`config.mk`:
```
export PLATFORM = ihp-sg13g2
export DESIGN_NAME = pipelined_ks_adder
export DESIGN_NICKNAME = d
export VERILOG_FILES = /design/src/rtl/pipelined_ks_adder.sv
export SDC_FILE = /design/constraint.sdc
export NUM_CORES = 1
export LEC_CHECK = 0
export BUFFER_PORTS_ARGS = -buffer_cell sg13g2_buf_2
export CAP_MARGIN = 20
export CORE_MARGIN = 18
export CORE_UTILIZATION = 30
export DETAILED_ROUTE_END_ITERATION = 8
export PLACE_DENSITY_LB_ADDON = 0.05
export SYNTH_ARGS = -nofsm -noshare
export SYNTH_HDL_FRONTEND = slang
export SYNTH_SLANG_ARGS = --single-unit
```
`constraint.sdc`:
```
create_clock -name clk -period 1.4 [get_ports clk]
set_input_delay 0.35 -clock clk [delete_from_list [all_inputs] [get_ports clk]]
set_output_delay 0.35 -clock clk [all_outputs]
set_load 0.03 [all_outputs]
```
`src/rtl/pipelined_ks_adder.sv`:
```
`timescale 1ns/1ps
`default_nettype none
// ============================================================================
// Module   : pipelined_ks_adder
// Purpose  : Fully pipelined Kogge-Stone adder/subtractor with a single global
//            advance enable and valid/ready handshakes on both sides.
//            Latency is LEVELS+2 cycles and throughput is one result per cycle.
// Revision : 1.0 - initial release
// ----------------------------------------------------------------------------
// Ports
//   clk        : clock, rising edge
//   rst        : asynchronous active-high reset
//   in_valid   : operand set valid
//   in_ready   : block accepts an operand set this cycle (= advance enable)
//   in_a, in_b : operands, WIDTH bits
//   in_cin     : carry-in (add mode only)
//   in_sub     : 1 = a - b, 0 = a + b + cin
//   out_valid  : result valid
//   out_ready  : downstream accepts the result
//   sum        : result modulo 2^WIDTH
//   cout       : carry out of the MSB (no-borrow flag when subtracting)
//   ovf        : two's-complement signed overflow
//   zero       : sum == 0
// ============================================================================
module pipelined_ks_adder #(
    parameter int WIDTH = 16
) (
    input  logic             clk,
    input  logic             rst,
    input  logic             in_valid,
    output logic             in_ready,
    input  logic [WIDTH-1:0] in_a,
    input  logic [WIDTH-1:0] in_b,
    input  logic             in_cin,
    input  logic             in_sub,
    output logic             out_valid,
    input  logic             out_ready,
    output logic [WIDTH-1:0] sum,
    output logic             cout,
    output logic             ovf,
    output logic             zero
);

    localparam int LEVELS = $clog2(WIDTH);

    // Prefix vectors are WIDTH+1 bits wide: index 0 is the carry-in treated as
    // the generate of position -1, index j holds position j-1. After the final
    // level, gen_q[LEVELS][j] is therefore the carry out of position j-1.
    logic [WIDTH:0]   gen_q   [0:LEVELS];
    logic [WIDTH:0]   gen_d   [0:LEVELS];
    logic [WIDTH:0]   prop_q  [0:LEVELS];
    logic [WIDTH:0]   prop_d  [0:LEVELS];
    logic [WIDTH-1:0] xor_q   [0:LEVELS];
    logic [WIDTH-1:0] xor_d   [0:LEVELS];
    logic             sa_q    [0:LEVELS];
    logic             sa_d    [0:LEVELS];
    logic             sb_q    [0:LEVELS];
    logic             sb_d    [0:LEVELS];
    logic             valid_q [0:LEVELS];
    logic             valid_d [0:LEVELS];

    logic [WIDTH-1:0] sum_q, sum_d;
    logic             cout_q, cout_d;
    logic             ovf_q, ovf_d;
    logic             zero_q, zero_d;
    logic             out_valid_q;

    logic             w_adv;
    logic [WIDTH-1:0] w_b_eff;
    logic             w_cin_eff;
    logic             w_c_msb_in;
    logic             w_unused;

    assign w_adv     = !out_valid_q || out_ready;
    assign in_ready  = w_adv;
    assign w_b_eff   = in_b ^ {WIDTH{in_sub}};
    assign w_cin_eff = in_sub | in_cin;

    // Carry into the MSB, i.e. C[WIDTH-2].
    assign w_c_msb_in = gen_q[LEVELS][WIDTH-1];

    // Position WIDTH-1's own prefix is not needed: cout is rebuilt from the
    // carried MSB operand bits, so the top prefix bit and the final-level
    // group propagates are intentionally left unused.
    assign w_unused = ^{prop_q[LEVELS], gen_q[LEVELS][WIDTH]};

    always_comb begin
        gen_d[0]   = {in_a & w_b_eff, w_cin_eff};
        prop_d[0]  = {in_a ^ w_b_eff, 1'b0};
        xor_d[0]   = in_a ^ w_b_eff;
        sa_d[0]    = in_a[WIDTH-1];
        sb_d[0]    = w_b_eff[WIDTH-1];
        valid_d[0] = in_valid;
        for (int k = 1; k <= LEVELS; k++) begin
            // Shifting in zeros makes positions with no partner below -1 pass
            // through: their generate is kept, and their group propagate is
            // already 0 because it spans the carry-in position.
            gen_d[k]   = gen_q[k-1] | (prop_q[k-1] & (gen_q[k-1] << (1 << (k-1))));
            prop_d[k]  = prop_q[k-1] & (prop_q[k-1] << (1 << (k-1)));
            xor_d[k]   = xor_q[k-1];
            sa_d[k]    = sa_q[k-1];
            sb_d[k]    = sb_q[k-1];
            valid_d[k] = valid_q[k-1];
        end
        sum_d  = xor_q[LEVELS] ^ gen_q[LEVELS][WIDTH-1:0];
        cout_d = (sa_q[LEVELS] & sb_q[LEVELS]) | (xor_q[LEVELS][WIDTH-1] & w_c_msb_in);
        ovf_d  = cout_d ^ w_c_msb_in;
        zero_d = ~|sum_d;
    end

    // Control and output registers: reset.
    always_ff @(posedge clk or posedge rst) begin
        if (rst) begin
            for (int k = 0; k <= LEVELS; k++) begin
                valid_q[k] <= 1'b0;
            end
            out_valid_q <= 1'b0;
            sum_q       <= '0;
            cout_q      <= 1'b0;
            ovf_q       <= 1'b0;
            zero_q      <= 1'b0;
        end else if (w_adv) begin
            for (int k = 0; k <= LEVELS; k++) begin
                valid_q[k] <= valid_d[k];
            end
            out_valid_q <= valid_q[LEVELS];
            sum_q       <= sum_d;
            cout_q      <= cout_d;
            ovf_q       <= ovf_d;
            zero_q      <= zero_d;
        end
    end

    // Internal datapath registers: no reset, qualified by the valid bits.
    always_ff @(posedge clk) begin
        if (w_adv) begin
            for (int k = 0; k <= LEVELS; k++) begin
                gen_q[k]  <= gen_d[k];
                prop_q[k] <= prop_d[k];
                xor_q[k]  <= xor_d[k];
                sa_q[k]   <= sa_d[k];
                sb_q[k]   <= sb_d[k];
            end
        end
    end

    assign out_valid = out_valid_q;
    assign sum       = sum_q;
    assign cout      = cout_q;
    assign ovf       = ovf_q;
    assign zero      = zero_q;

endmodule
`default_nettype wire

```
# After elaboration in Yosys (flattened, before gate mapping)
# Memories as Yosys holds them, arrays and structs flattened.
# Cells that the tools add are included.
# Widths: inputs -> output; s select.
[op_classes] mux=2 bitwise_logic=21 reduce_logical=4
[ops] op="$and 17x17->17" n=8
[ops] op="$or 17x17->17" n=4
[ops] op="$xor 16x16->16" n=3
[ops] op="$and 16x16->16" n=1
[ops] op="$reduce_or 16->1" n=1
[ops] op="$and 1x1->1" n=2
[ops] op="$logic_not 1->1" n=2
[ops] op="$mux 1" n=2
[ops] op="$or 1x1->1" n=2
[ops] op="$logic_or 1x1->1" n=1
[ops] op="$xor 1x1->1" n=1
[totals] ff_bits=25 ramBits=260 out_inout_bits=21 mem_count=5
[memory_table] name="gen_q" words=5 word_bits=17 rd=5 rd_ports_with_merged_regs=0 write_ports=5 line_no="49" text="logic [WIDTH:0] gen_q [0:LEVELS];"
[memory_table] name="prop_q" words=5 word_bits=17 rd=4 rd_ports_with_merged_regs=0 write_ports=5 line_no="51" text="logic [WIDTH:0] prop_q [0:LEVELS];"
[memory_table] name="xor_q" words=5 word_bits=16 rd=5 rd_ports_with_merged_regs=0 write_ports=5 line_no="53" text="logic [WIDTH-1:0] xor_q [0:LEVELS];"
[memory_table] name="sa_q" words=5 word_bits=1 rd=5 rd_ports_with_merged_regs=0 write_ports=5 line_no="55" text="logic sa_q [0:LEVELS];"
[memory_table] name="sb_q" words=5 word_bits=1 rd=5 rd_ports_with_merged_regs=0 write_ports=5 line_no="57" text="logic sb_q [0:LEVELS];"

# Logic depth before layout (Yosys ltp)
# Gate-level depths: netlist (run 1).
[logic_depth] depth_word=4 ltp_mapped=6 depth_no_buf=4

# Worst setup path after synthesis (run 1)
# Ideal clock, no wire load.
[synth_timing] kind="input port to output port" startpoint="input out_ready" endpoint="output in_ready" arrival_ns=0.744 required_ns=1.050 setup_slack_ns=0.306 cell_stages=4 path_buffers=3 path_cell_list="nand2b_1 -> buf_4 -> buf_8 -> buf_2"
[synth_between] elab_chain_len=1
[synth_lines] item="from (decl)" line_no="37" text="input logic out_ready,"
[synth_lines] item="$logic_or 1x1->1" line_no="74" text="assign w_adv = !out_valid_q || out_ready;"
[synth_lines] item="to (decl)" line_no="31" text="output logic in_ready,"
# Every way passes these cells.

# Worst setup path in the final report (run 1)
[layout_timing] startpoint="register out_valid_q (netlist: out_valid)" endpoint="output in_ready"
[layout_between] elab_chain_len=2
[layout_lines] item="from (decl)" line_no="66" text="logic out_valid_q;"
[layout_lines] item="from (signal assigned)" line_no="126" text="out_valid_q <= valid_q[LEVELS];"
[layout_lines] item="$logic_not 1->1" line_no="74"
[layout_lines] item="$logic_or 1x1->1" line_no="74"
# Every way passes these cells.

==> flow_summary_export.csv, run 1 <==
group,metric,value,unit
power,pwr-share-clk,24.1,%
yosys,synthTopCellsByArea,"dfrbpq_1 64%, mux2_1 9.8%, a21oi_1 6.8%, buf_8 3.6%, nor2_1 3.4%",
clocking,holdBufCountCts,0,
clocking,cts_tree,"done",
routing,vias_per_cell,5.21,
yosys,yosysTopAreaCell,"dfrbpq_1",
worst_setup_path,critical_path_class,"register to primary output",
power,p_sw_share,22.2,%
global_routing,grt_pass1_vias,6881,
finish,n_antenna_cell,0,
floorplan,start_util,30.5,%
timing,skew,0.00685,ns
power,seq_power_share,59.0,%
worst_setup_path,r2r_slack,0.26,ns
global_routing,grt_start_max_net_pins,9,
yosys,yosysMostFrequentCell,"dfrbpq_1",
finish,fin_nets,1174,
worst_hold_path,min_path_cells,3,
worst_setup_path,crit_path_start,"out_valid$_DFFE_PP0P_",
yosys,syn_inst,793,
timing,rsz0062_at_grt,"false",
timing,max_freq,0.820,GHz
routing,detail_route.wl_per_cell,25.3,um
global_routing,gr-total-overflow,0,
worst_setup_path,ff2ff_path_depth,4,
place,gp_congestion,0.501,
place,placed_cell_area,0.0196,sq mm
clocking,clk_pin_slew,0.03,ns
floorplan,tap_cells,0,
routing,firstDrtPassIters,4,
power,power,24000,uW
clocking,clockBufferDepth,3,
timing,fin_crit_sh,87.1,%
floorplan,die_w,278,um
routing,finalWirelength,28800,um
power,switchingPower,5310,uW
worst_hold_path,worstHoldStart,"in_a[13]",
routing,drt-initial-drc-count,162,
yosys,yosys_warnings,5,
finish,multi_input_area,0.00525,sq mm
worst_setup_path,cp_cell_sequence,"nand2b_1 > buf_8 > buf_1 > buf_2",
yosys,synth_top_flop_cell,"dfrbpq_1",
power,p_int,18700,uW
yosys,yosysSeqAreaShare,63.7,%
clocking,cts-htree-levels,3,
global_routing,antenna_found_initial,0,
floorplan,dieArea,0.0774,sq mm
floorplan,fp.dieH,278,um
floorplan,ios,59,
power,power_frac_comb,16.9,%
yosys,ys_types,20,
clocking,clock_latency,0.29,ns
floorplan,coreArea,0.0576,sq mm
worst_setup_path,start_kind,"register",
worst_setup_path,crit_path_max_fanout,8,
clocking,numCtsBuffers,38,
worst_setup_path,critPathTopFamily,"buffers and inverters",
finish,layout-drive-gt1-share,11.5,%
floorplan,rows,63,
run,maxCapViolCount,0,
clocking,post-cts-setup-buffers,0,
timing,setup_tns,0,ns
worst_setup_path,path_buf_inv,3,
worst_setup_path,r2r-start,"gen_q[0][83]$_DFFE_PP_",
worst_hold_path,min_to,"gen_q[0][14]$_DFFE_PP_",
routing,postRouteAntennaNets,0,
place,portBuffers,58,
yosys,ys_ff_latch,229,
worst_setup_path,crit_required,1.05,ns
global_routing,grt_pass1_wl,45200,um
routing,vias,5934,
timing,drv_fanout,0,
outcome,status,"finished, final reports clean",
worst_setup_path,max_stage_delay,0.18,ns
worst_setup_path,slowest_stage,"dfrbpq_1",
yosys,syn_avg_cell_area,22.2,sq um
routing,drt_drc_violations_left,0,
timing,worst_slew_pin_slew,0.306,ns
place,hpwl,21900,um
worst_setup_path,timing.rr.end,"zero$_DFFE_PP0P_",
finish,register_area,0.0112,sq mm
power,power_leakage,2.39,uW
clocking,root_buffer,"buf_8",
global_routing,grt_use_total,5.05,%
finish,final_util,36.9,%
yosys,syn-cell-area,0.0176,sq mm
power,powerDensity,1130,mW/mm^2
timing,final-hold-violation-count,0,
timing,finalCriticalPeriod,1.22,ns
timing,slew_violations,0,
finish,areaGrowthSynthToFinish,20.9,%
finish,fillerInstances,3598,
power,peakVddDrop,0.0105,V
timing,setup_viol,0,
clocking,post_cts_resize_count,0,
worst_setup_path,cp_data_arrival_time,0.87,ns
yosys,synth_top_area_share,63.7,%
timing,relSlewSlack,87.8,%
worst_hold_path,hp-class,"input pin to register",
yosys,synth_common_cells,"229 x dfrbpq_1, 132 x a21oi_1, 95 x mux2_1",
clocking,clock_sinks,229,
finish,fin_area,0.0213,sq mm
worst_setup_path,critPathCaptureType,"primary output",
-- sequential cells by signal, indices dropped and copies added (netlist names) --
| register | flops |
|---|---|
| sa_q | 5 |
| valid_q | 1 |
| out_valid | 1 |
| prop_q | 34 |
| zero | 1 |
| sum | 16 |
| gen_q | 80 |
| ovf | 1 |
| valid_d | 4 |
| cout | 1 |
| xor_q | 80 |
| sb_q | 5 |
-- through the flow --
stage               std cells  hold WS [ns]  setup WS (ns)
floorplan                 996         0.263          0.306
global placement         1096         0.285          0.154
detailed placement       1096         0.275          0.144
CTS                      1138         0.211          0.120
global route             1138         0.206         0.0727
finish                   1138         0.240          0.181
-- how the worst max path moves through the flow --
| stage | depth (start not counted) | endpoint |
|---|---|---|
| 3_5_place_dp | 6 | sa_q[0][1]$_DFFE_PP_ |
| 6_report | 4 | in_ready |
| 3_3_place_gp | 8 | xor_q[0][2]$_DFFE_PP_ |
| 4_1_cts | 4 | in_ready |
| 2_1_floorplan | 4 | in_ready |
| 5_1_grt | 4 | in_ready |
-- metal layers --
metal / track usage (%) / vias up / wire, um / part of all wire [%]
Metal5: 0 / - / 0 / 0
Metal1: - / 3384 / - / -
Metal2: 10.7 / 2546 / 13900 / 48
Metal3: 9.57 / 4 / 14800 / 52
Metal4: 0 / 0 / 9 / 0.031
-- cell type report --
| cell class | count | share of cell area (%) |
|---|---|---|
| flip-flops and latches | 229 | 52.7 |
| multi-input cells | 469 | 24.7 |
| clock buffers | 42 | 7.93 |
| tie cells | 204 | 6.96 |
| repair buffers | 143 | 6.44 |
| inverters | 51 | 1.30 |
-- power groups by stage --
stage                     Combinational (uW)  Sequential (uW)  Clock, uW
after detailed placement                4120            14300          0
final                                   4050            14100       5790
after global routing                    4600            14500       6180
after CTS                               4140            14300       5930
after floorplan                         3130            13800          0
after global placement                  4100            14400          0
-- logic make-up after synthesis --
logic type | after synthesis | share of synthesized area [%]
simple gates | 141 | 6.54
flops | 229 | 63.7
other cells | 1 | 0.0412
buf+inv | 94 | 6.38
compound gates | 185 | 9.55
mux | 95 | 9.79
xor+xnor | 48 | 3.96
-- cell usage in the layout (no fill, tap or decap) --
cell	count
buf_8	19
nor4_2	1
buf_1	55
buf_4	1
nand3b_1	1
xor2_1	16
mux2_1	95
a21oi_1	132
buf_16	33
nor2_1	83
a22oi_1	1
dfrbpq_1	229
nand2b_1	2
inv_1	51
tiehi	204
nand2_1	1
nand3_1	49
o21ai_1	52
nand4_1	4
buf_2	77
xnor2_1	32
-- worst reg2reg max path: cells and delay by family, from the launching register on --
| family | cells | stage delay, ns |
|---|---|---|
| XOR/XNOR | 1 | 0.29 |
| flip-flops | 1 | 0.24 |
| multiplexers | 1 | 0.11 |
| AND/OR/NAND/NOR | 2 | 0.38 |
No activity file was read; power rests on OpenSTA's default activity.
==> inputs of run 2 (changes only) <==
clock period = 1.3 ns   (was 1.4 ns; I/O delays follow)
==> run 2 against run 1 <==
Compared with the run above:
- first-iteration DRC count shrank 9.3%
- via count shrank 0.37%
- utilization is essentially flat
- clock skew grew 0.0018 ns
- cell area is essentially flat
- sequential power grew 8%
- setup slack lost 0.070 ns
- clock power grew 7.8%
- combinational power grew 9.6%
- worst hold slack lost 0.025 ns
- largest cell class unchanged
- highest routed layer unchanged
==> flow_summary_export.csv, run 2 (synthesis gave the netlist of run 1 again) <==
group,metric,value,unit
outcome,status,"finished, final reports clean",
clocking,clock_sinks,229,
routing,firstDrtPassIters,4,
finish,layout-drive-gt1-share,12.1,%
clocking,post-cts-setup-buffers,0,
place,gp_congestion,0.496,
power,pwr-share-clk,24.1,%
routing,drt-metal2-wl,14500,um
routing,vias,5912,
timing,setup_ws,0.111,ns
power,seq_power_share,58.8,%
finish,reg_top3,"gen_q x80, xor_q x80, prop_q x34",
timing,fin_crit_sh,91.5,%
floorplan,dieArea,0.0774,sq mm
timing,drv_fanout,0,
routing,drt-initial-drc-count,147,
place,post-place-ws,0.0849,ns
routing,finalWirelength,29300,um
timing,max_freq,0.841,GHz
timing,rsz0062_at_grt,"false",
worst_setup_path,critPathCaptureType,"primary output",
timing,setup_tns,0,ns
worst_setup_path,crit_path_max_fanout,8,
global_routing,antenna_found_initial,0,
clocking,root_buffer,"buf_8",
global_routing,grt_pass1_vias,6685,
finish,final_util,37.0,%
clocking,clock_latency,0.29,ns
power,power_frac_comb,17.1,%
finish,areaGrowthSynthToFinish,21.0,%
worst_setup_path,max_stage_delay,0.18,ns
finish,layout_commonest_cell,"dfrbpq_1",
place,hpwl,22500,um
clocking,post_cts_resize_count,0,
timing,holdWs,0.215,ns
global_routing,gr-total-overflow,0,
worst_setup_path,cp_cell_sequence,"nand2b_1 > buf_8 > buf_8 > buf_2",
timing,worst_slew_pin_slew,0.234,ns
routing,vias_per_cell,5.20,
timing,setup_viol,0,
power,peakVddDrop,0.0124,V
timing,slew_violations,0,
routing,wl_metal3,14700,um
floorplan,die_w,278,um
floorplan,tap_cells,0,
clocking,clockBufferDepth,3,
power,switchingPower,5770,uW
global_routing,grt_pass1_wl,45100,um
worst_setup_path,crit_required,0.98,ns
run,maxCapViolCount,0,
power,p_int,20100,uW
routing,detail_route.wl_per_cell,25.8,um
global_routing,grt_use_total,5.06,%
clocking,cts_tree,"done",
timing,final-hold-violation-count,0,
floorplan,coreArea,0.0576,sq mm
worst_hold_path,hp-class,"input pin to register",
power,p_sw_share,22.3,%
floorplan,start_util,30.5,%
timing,skew,0.00861,ns
finish,register_area,0.0112,sq mm
floorplan,rows,63,
power,powerDensity,1220,mW/mm^2
worst_setup_path,slowest_stage,"dfrbpq_1",
finish,n_antenna_cell,0,
floorplan,fp.dieH,278,um
clocking,cts-htree-levels,3,
finish,fillerInstances,3640,
clocking,numCtsBuffers,38,
place,portBuffers,58,
finish,fin_nets,1172,
global_routing,grt_start_max_net_pins,9,
timing,finalCriticalPeriod,1.19,ns
worst_setup_path,cp_data_arrival_time,0.86,ns
power,power_leakage,2.39,uW
worst_setup_path,critical_path_class,"register to primary output",
routing,drt_drc_violations_left,0,
clocking,clk_pin_slew,0.02,ns
floorplan,ios,59,
timing,relSlewSlack,90.7,%
worst_setup_path,start_kind,"register",
finish,multi_input_area,0.00525,sq mm
routing,dr_wl_metal4,26,um
clocking,holdBufCountCts,0,
finish,layout_common_cells,"229 x dfrbpq_1, 204 x tiehi, 132 x a21oi_1",
worst_setup_path,crit_top_cell,"buf_8",
routing,postRouteAntennaNets,0,
run 2: path summary, 6_finish.rpt:
kind,slack [ns],cells past startpoint,start,endpoint
max in group asynchronous,0.67,3,rst,cout$_DFFE_PP0P_
setup reg to reg,0.26,4,xor_q[0][79]$_DFFE_PP_,zero$_DFFE_PP0P_
hold reg to reg,0.28,1,valid_q[0]$_DFFE_PP0P_,out_valid$_DFFE_PP0P_
setup / recovery,0.11,4,out_valid$_DFFE_PP0P_,in_ready
hold / removal,0.21,3,in_a[5],gen_q[0][6]$_DFFE_PP_
min in group asynchronous,0.41,2,rst,sum[12]$_DFFE_PP0P_
run 2: area by class of cell:
class,count,area share (%)
Clock buffer,42,7.92
Tie cell,204,6.95
Multi-Input combinational cell,469,24.6
Sequential cell,229,52.7
Timing Repair Buffer,141,6.52
Inverter,51,1.30
run 2: critical path, delay by kind of cell, from the launching register on:
kind,cells,cell delay [ns]
and+or+nand+nor,1,0.08
buffers and inverters,3,0.32
DFF,1,0.18
run 2: metrics by stage:
stage | total power [uW] | cells | instance area, sq um
4_1_cts | 26300 | 1136 | 21300
6_report | 25900 | 1136 | 21300
5_1_grt | 27300 | 1136 | 21300
2_1_floorplan | 18300 | 996 | 19100
3_3_place_gp | 20000 | 1094 | 19600
3_5_place_dp | 19900 | 1094 | 19600
run 2: per-layer routing:
layer   vias to the layer above  part of all wire [%]  global-route usage, %
Metal1                     3373                     -                      -
Metal4                        0                 0.089                      0
Metal5                        -                     0                      0
Metal2                     2533                    50                   11.1
Metal3                        6                    50                   9.28
run 2: power groups by stage:
stage	sequential, uW	clock (uW)	combinational, uW
finish	15200	6240	4440
CTS	15400	6390	4520
global placement	15500	0	4500
floorplan	14900	0	3370
detailed placement	15400	0	4490
global route	15600	6630	5010
==> inputs of run 3 (changes only) <==
CORE_UTILIZATION = 59   (was 30)
RECOVER_POWER = 100   (was not set)
==> run 3 against run 2 <==
Compared with the run above:
- non-clock buffer count fell by 3
- setup slack better by 0.027 ns
- register-to-register slack worse by 0.10 ns
- sequential cell count did not move
- sequential power about the same
- maximum frequency is 2.3% higher
- via count up 1.7%
- sequential share of layout area grew 0.75 points
- largest power group unchanged
- die area decreased by 44%
- combinational power is 8.1% lower
- global-route usage is 2.8 points higher
- critical path depth shrank 1
==> flow_summary_export.csv, run 3 (synthesis gave the netlist of run 1 again) <==
group,metric,value,unit
worst_setup_path,critPathCaptureType,"primary output",
place,portBuffers,58,
floorplan,dieArea,0.0436,sq mm
worst_setup_path,cp_data_arrival_time,0.84,ns
routing,finalWirelength,24600,um
finish,fillerInstances,1284,
finish,n_antenna_cell,0,
floorplan,ios,59,
floorplan,die_w,209,um
timing,drv_fanout,0,
finish,multi_input_area,0.00524,sq mm
power,power_leakage,0.664,uW
routing,dr_wl_metal4,151,um
floorplan,tap_cells,0,
place,hpwl,18700,um
power,power_frac_comb,16.1,%
clocking,cts_tree,"done",
timing,fin_crit_sh,89.4,%
routing,vias,6012,
run,maxCapViolCount,0,
timing,setup_viol,0,
routing,drt-initial-drc-count,188,
power,powerDensity,1210,mW/mm^2
routing,postRouteAntennaNets,0,
clocking,holdBufCountCts,0,
clocking,cts-htree-levels,3,
worst_setup_path,crit_path_max_fanout,8,
routing,detail_route.wl_per_cell,21.7,um
timing,rsz0062_at_grt,"false",
worst_setup_path,critical_path_class,"register to primary output",
finish,fin_nets,1169,
routing,vias_per_cell,5.31,
timing,holdWs,0.212,ns
floorplan,fp.dieH,209,um
outcome,status,"finished, final reports clean",
global_routing,antenna_found_initial,0,
routing,wl_metal3,11500,um
global_routing,grt_pass1_wl,39900,um
clocking,post_cts_resize_count,0,
clocking,clock_sinks,229,
routing,drt-metal2-wl,13000,um
global_routing,gr-total-overflow,0,
power,seq_power_share,59.8,%
timing,finalCriticalPeriod,1.16,ns
routing,drt_drc_violations_left,0,
worst_setup_path,start_kind,"register",
clocking,root_buffer,"buf_8",
clocking,numCtsBuffers,38,
clocking,clockBufferDepth,3,
global_routing,grt_start_max_net_pins,9,
timing,slew_violations,0,
clocking,post-cts-setup-buffers,0,
timing,final-hold-violation-count,0,
worst_hold_path,hp-class,"input pin to register",
finish,layout-drive-gt1-share,7.33,%
finish,areaGrowthSynthToFinish,19.4,%
power,pwr-share-clk,24.1,%
timing,relSlewSlack,90.9,%
finish,layout_common_cells,"229 x dfrbpq_1, 204 x tiehi, 132 x a21oi_1",
finish,reg_top3,"gen_q x80, xor_q x80, prop_q x34",
power,switchingPower,5460,uW
power,p_int,19900,uW
timing,max_freq,0.860,GHz
timing,skew,0.00682,ns
power,p_sw_share,21.6,%
finish,register_area,0.0112,sq mm
timing,setup_tns,0,ns
floorplan,coreArea,0.0293,sq mm
power,peakVddDrop,0.0131,V
finish,layout_commonest_cell,"dfrbpq_1",
clocking,clk_pin_slew,0.02,ns
place,gp_congestion,0.527,
timing,worst_slew_pin_slew,0.229,ns
global_routing,grt_use_total,7.86,%
global_routing,grt_pass1_vias,6557,
routing,firstDrtPassIters,4,
floorplan,start_util,60.0,%
worst_setup_path,crit_required,0.98,ns
clocking,clock_latency,0.29,ns
floorplan,rows,45,
-- run 3: cell types whose count changed in the layout (fill, tap and decap cells not counted) --
| cell | previous run | this run |
|---|---|---|
| buf_1 | 46 | 97 |
| buf_16 | 33 | 32 |
| buf_2 | 82 | 38 |
| buf_8 | 20 | 11 |
| nor4_1 | 0 | 1 |
| nor4_2 | 1 | 0 |
-- run 3: per-layer routing --
metal	GRT usage, %	part of all wire (%)	up-vias
Metal2	18.4	53	2596
Metal3	13.5	47	37
Metal4	0	0.61	0
Metal1	-	-	3379
Metal5	0	0	-
-- run 3: worst max-delay path, cell delays in order (launching register included) --
cell and delay [ns]:
dfrbpq_1 0.19, nand2b_1 0.12, buf_4 0.13, buf_2 0.12
-- run 3: layout make-up --
class	count	share of cell area, %
clock buffer	42	8.03
inverter	51	1.32
multi-input combinational	469	24.9
sequential	229	53.4
tie	204	7.05
timing repair buffer	138	5.24
-- run 3: power groups by stage --
stage / logic (uW) / clock network (uW) / registers [uW]
5_1_grt: 4610 / 6430 / 15500
3_5_place_dp: 4280 / 0 / 15300
6_report: 4080 / 6110 / 15100
4_1_cts: 4330 / 6180 / 15200
2_1_floorplan: 3370 / 0 / 14900
3_3_place_gp: 4180 / 0 / 15200
-- run 3: path summary, 6_finish.rpt --
kind / end / slack (ns) / from / cells after the start
worst max-delay path: in_ready / 0.14 / out_valid$_DFFE_PP0P_ / 3
worst min-delay path: gen_q[0][5]$_DFFE_PP_ / 0.21 / in_a[4] / 3
worst max register to register: xor_q[0][70]$_DFFE_PP_ / 0.16 / out_valid$_DFFE_PP0P_ / 5
worst min register to register: out_valid$_DFFE_PP0P_ / 0.28 / valid_q[0]$_DFFE_PP0P_ / 1
max in group asynchronous: cout$_DFFE_PP0P_ / 0.60 / rst / 3
min in group asynchronous: out_valid$_DFFE_PP0P_ / 0.41 / rst / 2
-- run 3: through the flow --
stage / worst slack, ns / total power, uW / util, % / std cells / cell area, sq um
6_report: 0.138 / 25300 / 71.7 / 1133 / 21000
5_1_grt: 0.0409 / 26500 / 71.7 / 1133 / 21000
4_1_cts: 0.0792 / 25700 / 72.3 / 1133 / 21200
3_5_place_dp: 0.0382 / 19600 / 66.5 / 1091 / 19500
3_3_place_gp: 0.0672 / 19400 / 66.5 / 1091 / 19500
2_1_floorplan: 0.256 / 18300 / - / 996 / 19100
